File: src/rtl/axi_wr_master.sv
// Burst write-data master: a key pulse emits data_len beats of DATA_INIT + k*DATA_STEP over VALID/READY/LAST.
// Optional stall timeout is compiled in with `define AXI_WR_MASTER_TIMEOUT_EN.
module axi_wr_master #(
    parameter int unsigned data_len    = 256,
    parameter logic [31:0] DATA_INIT   = 32'd1,
    parameter logic [31:0] DATA_STEP   = 32'd1,
    parameter int unsigned TIMEOUT_CYC = 1024
) (
    input  logic        clk,
    input  logic        rstn,
    input  logic        key,
    input  logic        M_WREADY,
    output logic [31:0] M_WDATA,
    output logic        M_WVALID,
    output logic        M_WLAST,
    output logic        busy,
    output logic        done,
    output logic        err
);

    typedef enum logic {
        IDLE = 1'b0,
        SEND = 1'b1
    } state_t;

    localparam logic [15:0] LAST_IDX = 16'(data_len - 1);

    if (data_len < 1 || data_len > 65535 || TIMEOUT_CYC < 1) begin : g_param_check
        $error("axi_wr_master: illegal data_len or TIMEOUT_CYC");
    end

    // Payload arithmetic wraps modulo 2^32 by construction.
    function automatic logic [31:0] next_beat(input logic [31:0] cur);
        return cur + DATA_STEP;
    endfunction

    state_t      state_q, state_d;
    logic [31:0] data_q, data_d;
    logic        vld_q, vld_d;
    logic        last_q, last_d;
    logic        busy_q, busy_d;
    logic        done_q, done_d;
    logic        err_q, err_d;
    logic [15:0] cnt_q, cnt_d;

`ifdef AXI_WR_MASTER_TIMEOUT_EN
    localparam logic [31:0] STALL_LIM = 32'(TIMEOUT_CYC - 1);
    logic [31:0] stall_q, stall_d;
`endif

    always_comb begin
        state_d = state_q;
        data_d  = data_q;
        vld_d   = vld_q;
        last_d  = last_q;
        busy_d  = busy_q;
        done_d  = 1'b0;
        err_d   = 1'b0;
        cnt_d   = cnt_q;
`ifdef AXI_WR_MASTER_TIMEOUT_EN
        stall_d = stall_q;
`endif
        case (state_q)
            IDLE: begin
                if (key) begin
                    state_d = SEND;
                    data_d  = DATA_INIT;
                    vld_d   = 1'b1;
                    last_d  = (LAST_IDX == 16'd0);
                    busy_d  = 1'b1;
                    cnt_d   = 16'd0;
`ifdef AXI_WR_MASTER_TIMEOUT_EN
                    stall_d = 32'd0;
`endif
                end
            end
            SEND: begin
                if (vld_q && M_WREADY) begin
`ifdef AXI_WR_MASTER_TIMEOUT_EN
                    stall_d = 32'd0;
`endif
                    if (last_q) begin
                        state_d = IDLE;
                        vld_d   = 1'b0;
                        last_d  = 1'b0;
                        busy_d  = 1'b0;
                        done_d  = 1'b1;
                        cnt_d   = 16'd0;
                    end else begin
                        data_d = next_beat(data_q);
                        cnt_d  = cnt_q + 16'd1;
                        last_d = ((cnt_q + 16'd1) == LAST_IDX);
                    end
                end
`ifdef AXI_WR_MASTER_TIMEOUT_EN
                // A transfer takes the branch above, so it always wins over the abort.
                else if (vld_q) begin
                    if (stall_q == STALL_LIM) begin
                        state_d = IDLE;
                        vld_d   = 1'b0;
                        last_d  = 1'b0;
                        busy_d  = 1'b0;
                        err_d   = 1'b1;
                        cnt_d   = 16'd0;
                        stall_d = 32'd0;
                    end else begin
                        stall_d = stall_q + 32'd1;
                    end
                end
`endif
            end
            default: state_d = IDLE;
        endcase
    end

    always_ff @(posedge clk or negedge rstn) begin
        if (!rstn) begin
            state_q <= IDLE;
            data_q  <= 32'd0;
            vld_q   <= 1'b0;
            last_q  <= 1'b0;
            busy_q  <= 1'b0;
            done_q  <= 1'b0;
            err_q   <= 1'b0;
            cnt_q   <= 16'd0;
        end else begin
            state_q <= state_d;
            data_q  <= data_d;
            vld_q   <= vld_d;
            last_q  <= last_d;
            busy_q  <= busy_d;
            done_q  <= done_d;
            err_q   <= err_d;
            cnt_q   <= cnt_d;
        end
    end

`ifdef AXI_WR_MASTER_TIMEOUT_EN
    always_ff @(posedge clk or negedge rstn) begin
        if (!rstn) begin
            stall_q <= 32'd0;
        end else begin
            stall_q <= stall_d;
        end
    end
`endif

    assign M_WDATA  = data_q;
    assign M_WVALID = vld_q;
    assign M_WLAST  = last_q;
    assign busy     = busy_q;
    assign done     = done_q;
    assign err      = err_q;

endmodule

File: config.mk
export PLATFORM = asap7
export DESIGN_NAME = axi_wr_master
export DESIGN_NICKNAME = d
export VERILOG_FILES = /design/src/rtl/axi_wr_master.sv
export SDC_FILE = /design/constraint.sdc
export NUM_CORES = 1
export LEC_CHECK = 0
export BUFFER_PORTS_ARGS = -buffer_cell BUFx2_ASAP7_75t_R
export CORE_MARGIN = 0.75
export CORE_UTILIZATION = 45
export CORNER = BC
export DETAILED_ROUTE_END_ITERATION = 8
export HOLD_SLACK_MARGIN = 12.0
export MAX_ROUTING_LAYER = M5
export PLACE_DENSITY = 0.66
export SLEW_MARGIN = 0
export SYNTH_ARGS = -nofsm -noshare
export SYNTH_HDL_FRONTEND = slang
export SYNTH_SLANG_ARGS = --single-unit
File: constraint.sdc
# times in ps, capacitances in fF
create_clock -name clk -period 670 [get_ports clk]
set_clock_uncertainty 10 [all_clocks]
set_input_delay 100.5 -clock clk [delete_from_list [all_inputs] [get_ports clk]]
set_output_delay 100.5 -clock clk [all_outputs]
set_load 1 [all_outputs]
Word level (Yosys, flattened, before mapping) --
Index checks and enable logic that the tools add are counted.
Storage, ports and cells: register bits after elaboration 52, output and inout bits 37
Cells by class: $add $sub $neg 2, reduce and logical (&&, ||, !) cells 4, equality and inequality tests 5, bitwise logic cells 1, mux-type cells 23
Operators with widths (count):
- $mux 32 | 3
- $pmux 32 s2 | 1
- $mux 16 | 3
- $add 32x1->32 const B | 1
- $pmux 16 s2 | 1
- $add 16x1->16 const B | 1
- $eq 16x8->1 const B | 1
- $mux 1 | 12
- $pmux 1 s2 | 3
- $reduce_and 3->1 | 2
- $ne 2x1->1 const B | 2
- $ne 2x2->1 const B | 2
- $reduce_and 2->1 | 1
- $logic_and 1x1->1 | 1
- $not 1->1 | 1

Logic depth before layout (Yosys ltp) --
Gate-level depths: netlist of the first run.
depth in word-level cells 5, depth in mapped cells 7, gate-level depth less buffers 5

Worst setup path after synthesis of the first run --
Ideal clock, no wire load.
path type input port to flip-flop, start in key, end reg data_q[25] (netlist: M_WDATA[25]), setup slack 413.6 ps, buffers on the path 1, stages 6, arrival 231.8 ps, cell sequence NAND2x2 -> OA31x2 -> BUFx6f -> NOR3x1 -> AND5x1 -> OA21x2
Between the ends: word-level cells in the longest chain between the ends 2
RTL lines:
- from (decl) | line 11 | input logic key,
- $ne 2x2->1 (no line)
- $reduce_and 3->1 (no line)
- to (signal assigned) | line 128 | data_q <= data_d;
- to (decl) | line 38 | logic [31:0] data_q, data_d;
No other way between the ends. A chain may end at the register's enable or synchronous reset.

Final worst setup path of the first run --
start reg state_q, end reg data_q[28] (netlist: M_WDATA[28])
Between the ends: word-level cells in the longest chain between the ends 3, elaborated cells between the ends (all ways) 6, classes of those cells eq/ne: 3; mux: 1; bitwise: 1; reduce/logical: 1
RTL lines:
- from (decl) | line 37 | state_t state_q, state_d;
- from (signal assigned) | line 127 | state_q <= state_d;
- $not 1->1
- $ne 2x2->1 (no line)
- $reduce_and 3->1 (no line)
Parallel ways exist; a longest one is shown, timed or not.

==> results.tsv, run 1 <==
stage	metric	value	unit
logic_synthesis	post-synth top area share	43.8	%
floorplan	Starting Density	46.3	%
route	Via Count	3284	
timing	worst slew pin tran	182	ps
power_and_ir_drop	leakage power	25.5	nW
clocking	# H-tree levels	2	
clocking	Root Driver	BUFx2	
timing	Slew headroom	43.2	%
clocking	CTS-repair resized insts	0	
floorplan	die width	11.5	um
route	Routed Antenna Nets	0	
setup_path	crit path DAT	296	ps
placement	pre-CTS setup slack	352	ps
setup_path	Max FO, Critical Path	28	
clocking	Sink Count	52	
clocking	CTS Hold Bufs	0	
timing	Max Slew Vio Count	0	
logic_synthesis	post-synthesis instance area	45.0	um^2
clocking	TritonCTS clock tree	done	
global_route	vias in the first global route	3011	
timing	RSZ-0062 raised after global routing	no	
clocking	Setup Buffers After CTS	0	
timing	Final Hold Fails	0	
timing	final setup TNS	0	ps
logic_synthesis	Synth Flop Type	DFFASRHQNx1	
global_route	grt ovf	0	
power_and_ir_drop	switch share	31.3	%
logic_synthesis	sequential share of the synthesized area	43.8	%
route	drt pass-1 iters	2	
power_and_ir_drop	Peak VDD IR	1.03	mV
power_and_ir_drop	Int Pwr	114	uW
setup_path	CP endpoint kind	register	
logic_synthesis	top cells by area, synth	DFFASRHQNx1 44%, OR3x1 5.8%, INVx1 4.8%, OR4x1 4.8%, OAI21x1 3.6%	
power_and_ir_drop	Combinational Power Share	10.8	%
route	DRC violations left	0	
finish	Layout area overhead	14.5	%
logic_synthesis	post-synth top area cell	DFFASRHQNx1	
run_status	status	completed	
timing	f_max	3.62	GHz
route	wl on M2	348	um
clocking	Reg clk slew, reported paths	33	ps
min_path	min-delay worst type	register to register	
logic_synthesis	syn avg cell area	0.140	um^2
global_route	global-route usage over all layers	10.1	%
setup_path	CP Launch Type	register	
setup_path	worst endpoint required time	690	ps
route	total routed wirelength	833	um
logic_synthesis	YS warnings	1	
route	drt wl/cell	1.75	um
route	M3 WL	406	um
timing	fin worst setup slack	394	ps
power_and_ir_drop	Power Density	3220	mW/mm^2
power_and_ir_drop	Seq pwr share	54.5	%
logic_synthesis	post-synthesis cell type count	38	
route	violation count after the first detailed-route iteration	126	
clocking	cts bufs inserted	5	
timing	crit share post-route	41.2	%
setup_path	WS Path Type	register to register	
clocking	Max clock buf depth	2	
finish	commonest cells after routing, fill and taps aside	52 x DFFASRHQNx1, 52 x TIEHIx1, 49 x INVx1	
logic_synthesis	fraction of registers with async set/reset	100	%
clocking	clock latency on the worst-skew pair	42	ps
power_and_ir_drop	P_sw	51.9	uW
finish	nets	407	
global_route	first-pass GRT wire length	1.38	mm
floorplan	die area	132	um^2
timing	Tmin final	276	ps
floorplan	standard-cell rows	36	
logic_synthesis	Synth Register Bits	52	
power_and_ir_drop	clock power share	34.6	%
finish	# diodes	0	
route	Avg Vias per Cell	6.90	
floorplan	chip height	11.5	um
route	M4 Wirelength	61	um
floorplan	io pins	41	
job	MaxCap Viol Count	0	
global_route	largest net degree at the start of global routing	53	
finish	ratio of cells with drive above 1 in the final layout	25.7	%
timing	Finish-stage setup viols	0	
logic_synthesis	Gate Count Post-Synth	321	
placement	Final HPWL DP	579	um
placement	port bufs	39	
placement	routability cong.	0.582	
floorplan	core box area	97.1	um^2
flip-flops by register name, indices dropped and copies added (netlist names):
register,count
M_WDATA,32
cnt_q,16
M_WLAST,1
busy,1
done,1
state_q,1
critical path, cell delays in order, from the launching register on:
cell and delay (ps):
DFFASRHQNx1 66, NAND2x2 48, OA31x2 50, OR3x1 37, OA31x2 32, OA21x2 15
kinds of logic after synthesis:
kind of cell / share of synthesized area, %
compound gates: 17.8
xor+xnor: 3.60
buf+inv: 7.87
flops: 43.8
other cells: 0.194
simple gates: 26.8
area by class of cell:
type / count / area, um^2
Multi-Input combinational cell: 202 / 21.7
Tap cell: 72 / 2.10
Tie cell: 53 / 2.32
Timing Repair Buffer: 39 / 2.84
Fill cell: 562 / 45.6
Inverter: 50 / 2.20
Clock buffer: 8 / 0.685
Sequential cell: 52 / 19.7
final timing paths:
kind                             start     endpoint  slack [ps]  depth (start not counted)
hold reg to reg            M_WDATA[12]  M_WDATA[12]          33                          1
min in group asynchronous         rstn  M_WDATA[12]          75                          1
max in group asynchronous         rstn  M_WDATA[19]         533                          1
hold / removal             M_WDATA[12]  M_WDATA[12]          33                          1
setup / recovery               state_q  M_WDATA[28]         394                          5
setup reg to reg               state_q  M_WDATA[28]         394                          5
power groups by stage:
stage | Combinational, mW | Clock (mW) | Sequential (mW)
global route | 0.0193 | 0.0609 | 0.0910
floorplan | 0.0124 | 0 | 0.0921
global placement | 0.0178 | 0 | 0.0931
CTS | 0.0181 | 0.0583 | 0.0906
detailed placement | 0.0180 | 0 | 0.0932
finish | 0.0180 | 0.0575 | 0.0906
per-layer routing:
metal	vias up	GRT usage [%]	part of all wire, %
M7	-	-	0
M6	0	-	0
M5	0	1.86	2.2
M4	26	1.73	7.3
M3	181	15.3	49
M2	1854	19.1	42
M1	1223	-	-
per-stage QoR:
step                      area [um^2]  util, %  instances  total power, mW  hold WS, ps
final                            51.5     53.0        476            0.166         33.4
after global routing             51.5     53.0        476            0.171         35.2
after CTS                        51.5     53.0        476            0.167         33.6
after detailed placement         50.8     52.3        468            0.111         33.1
after global placement           50.8     52.3        468            0.111         32.4
after floorplan                  47.2        -        372            0.104         30.6
synth_stat cells (4+ instances only):
library cell	n
AND2x2	7
AND3x1	17
AND4x1	5
AO21x1	16
AO31x2	4
AOI21x1	5
BUFx2	10
DFFASRHQNx1	52
INVx1	49
NAND2x1	10
NOR2x1	8
OA21x2	14
OAI21x1	14
OR2x2	10
OR3x1	30
OR4x1	21
OR5x1	5
XNOR2x2	6
Note: power is estimated with default switching activity, not from simulation.
==> run 2: changes to the inputs <==
==> constraint.sdc (replaced) <==
# times in ps, capacitances in fF
create_clock -name clk -period 270 [get_ports clk]
set_clock_uncertainty 10 [all_clocks]
set_input_delay 40.5 -clock clk [delete_from_list [all_inputs] [get_ports clk]]
set_output_delay 40.5 -clock clk [all_outputs]
set_load 1 [all_outputs]
==> run 2 against run 1 <==
Compared with the run above: cell count increased by 1.5%; core utilization grew 0.68 points; via count shrank 0.88%; worst setup slack lost 370 ps; combinational power increased to 2.6 times the previous value; first-iteration DRC count is 27% lower; final area grew 1.3%; sequential share of layout area fell by 0.48 points; hold slack worse by 19 ps; clock power rose by 150%; non-clock buffer count grew 8; sequential cell count stayed put; largest power group unchanged.
==> results.tsv, run 2 (synthesis results as in run 1) <==
stage	metric	value	unit	change
route	M3 WL	398	um	was 406 um
global_route	global-route usage over all layers	10.2	%	was 10.1%
clocking	cts bufs inserted	5		unchanged
power_and_ir_drop	Power Density	7940	mW/mm^2	was 3220 mW/mm^2
clocking	clock latency on the worst-skew pair	42	ps	about the same
placement	routability cong.	0.578		was 0.582
floorplan	io pins	41		unchanged
global_route	vias in the first global route	3076		was 3011
clocking	# H-tree levels	2		unchanged
min_path	hold path startpoint	M_WREADY		was M_WDATA[12]
route	Routed Antenna Nets	0		unchanged
run_status	status	completed		unchanged
floorplan	Starting Density	46.3	%	unchanged
timing	Slew headroom	46.3	%	was 43.2%
power_and_ir_drop	leakage power	26.3	nW	was 25.5 nW
setup_path	CP endpoint kind	register		unchanged
route	M4 Wirelength	49	um	was 61 um
timing	crit share post-route	90.2	%	was 41.2%
route	DRC violations left	0		unchanged
route	violation count after the first detailed-route iteration	92		was 126
setup_path	Max FO, Critical Path	9		was 28
setup_path	worst path cell trace	OR4x2, OR4x1, NOR3x1, AND5x1, OA21x2		was NAND2x2, OA31x2, OR3x1, OA31x2, OA21x2
timing	Fin Hold WS	14.3	ps	was 33.4 ps
power_and_ir_drop	Peak VDD IR	2.28	mV	was 1.03 mV
clocking	Max clock buf depth	2		unchanged
clocking	Sink Count	52		unchanged
finish	fin util	53.7	%	was 53.0%
global_route	grt ovf	0		unchanged
floorplan	chip height	11.5	um	unchanged
finish	Layout area overhead	15.9	%	was 14.5%
finish	number of non-filler instances in the completed layout	483		was 476
setup_path	WS Path Type	register to register		unchanged
job	MaxCap Viol Count	0		unchanged
timing	fin worst setup slack	26.4	ps	was 394 ps
timing	Max Slew Vio Count	0		unchanged
clocking	CTS-repair resized insts	0		unchanged
finish	final instance area	52.2	um^2	was 51.5 um^2
setup_path	Max stage delay on crit path	58	ps	was 66 ps
setup_path	crit-path leading delay family	simple AND/OR/NAND/NOR gates		was compound AO/OA/AOI/OAI gates
setup_path	RR Startpoint	M_WDATA[6]		was state_q
finish	# diodes	0		unchanged
finish	max FFs per register	32		unchanged
route	Avg Vias per Cell	6.74		was 6.90
route	drt pass-1 iters	4		was 2
min_path	min-delay worst type	primary input to register		was register to register
route	Via Count	3255		was 3284
setup_path	Worst setup startpoint	M_WDATA[6]		was state_q
setup_path	Slowest-stage cell, CP	DFFASRHQNx1		unchanged
setup_path	worst endpoint required time	290	ps	was 690 ps
setup_path	CP Launch Type	register		unchanged
setup_path	Worst Path Buf+Inv	0		unchanged
floorplan	standard-cell rows	36		unchanged
timing	Finish-stage setup viols	0		unchanged
placement	port bufs	39		unchanged
floorplan	core box area	97.1	um^2	unchanged
clocking	TritonCTS clock tree	done		unchanged
route	drt wl/cell	1.72	um	was 1.75 um
floorplan	die area	132	um^2	unchanged
global_route	first-pass GRT wire length	1.40	mm	was 1.38 mm
finish	nets	415		was 407
timing	f_max	4.10	GHz	was 3.62 GHz
clocking	Root Driver	BUFx2		unchanged
timing	worst slew pin tran	172	ps	was 182 ps
route	wl on M2	362	um	was 348 um
floorplan	die width	11.5	um	unchanged
clocking	Reg clk slew, reported paths	33	ps	about the same
placement	placed instance area	51.4	um^2	was 50.8 um^2
setup_path	crit path DAT	264	ps	was 296 ps
finish	ratio of cells with drive above 1 in the final layout	27.0	%	was 25.7%
placement	pre-CTS setup slack	33.4	ps	was 352 ps
global_route	largest net degree at the start of global routing	53		unchanged
finish	commonest cells after routing, fill and taps aside	52 x DFFASRHQNx1, 52 x TIEHIx1, 49 x INVx1		unchanged
placement	placed cell count	474		was 468
timing	RSZ-0062 raised after global routing	no		unchanged
placement	Final HPWL DP	604	um	was 579 um
timing	final setup TNS	0	ps	unchanged
timing	Final Hold Fails	0		unchanged
timing	Tmin final	244	ps	was 276 ps
route	total routed wirelength	829	um	was 833 um
power_and_ir_drop	total power	414	uW	was 166 uW
run 2: changes by cell type in the layout (fill, tap and decap cells not counted):
cell,change
BUFx3,+6
BUFx2,+1
BUFx8,-1
BUFx12,+1
run 2: per-layer routing:
metal / GRT usage (%) / up-vias / part of all wire [%]
M6: - / 0 / 0
M2: 19.5 / 1857 / 44
M1: - / 1238 / -
M3: 15.5 / 135 / 48
M5: 1.89 / 0 / 2.1
M4: 1.50 / 25 / 5.9
M7: - / - / 0
run 2: worst min-delay path, stage by stage:
cell,delay [ps]
BUFx2,10
BUFx2,15
AND3x1,15
run 2: final timing paths:
path | endpoint | slack [ps] | cells after the start
max | M_WDATA[25] | 26 | 5
min | done | 14 | 3
max reg2reg | M_WDATA[25] | 26 | 5
min reg2reg | M_WDATA[12] | 33 | 1
max in group asynchronous | state_q | 197 | 1
min in group asynchronous | M_WDATA[11] | 19 | 1
run 2: cell type report:
type / instances / area [um^2]
repair buffers: 47 / 3.51
inverters: 50 / 2.20
well taps: 72 / 2.10
fillers: 561 / 44.9
multi-input cells: 202 / 21.7
tie cells: 53 / 2.32
clock buffers: 7 / 0.671
flip-flops and latches: 52 / 19.7
run 2: timing repair:
| item | in CTS | in global routing |
|---|---|---|
| setup buffers | 0 | 0 |
| hold endpoints to repair | 2 | 0 |
| hold buffers | 2 | 0 |
run 2: report_power, final:
group          internal [mW]  switching [mW]
sequential             0.213          0.0111
combinational         0.0203          0.0268
clock                 0.0553          0.0881
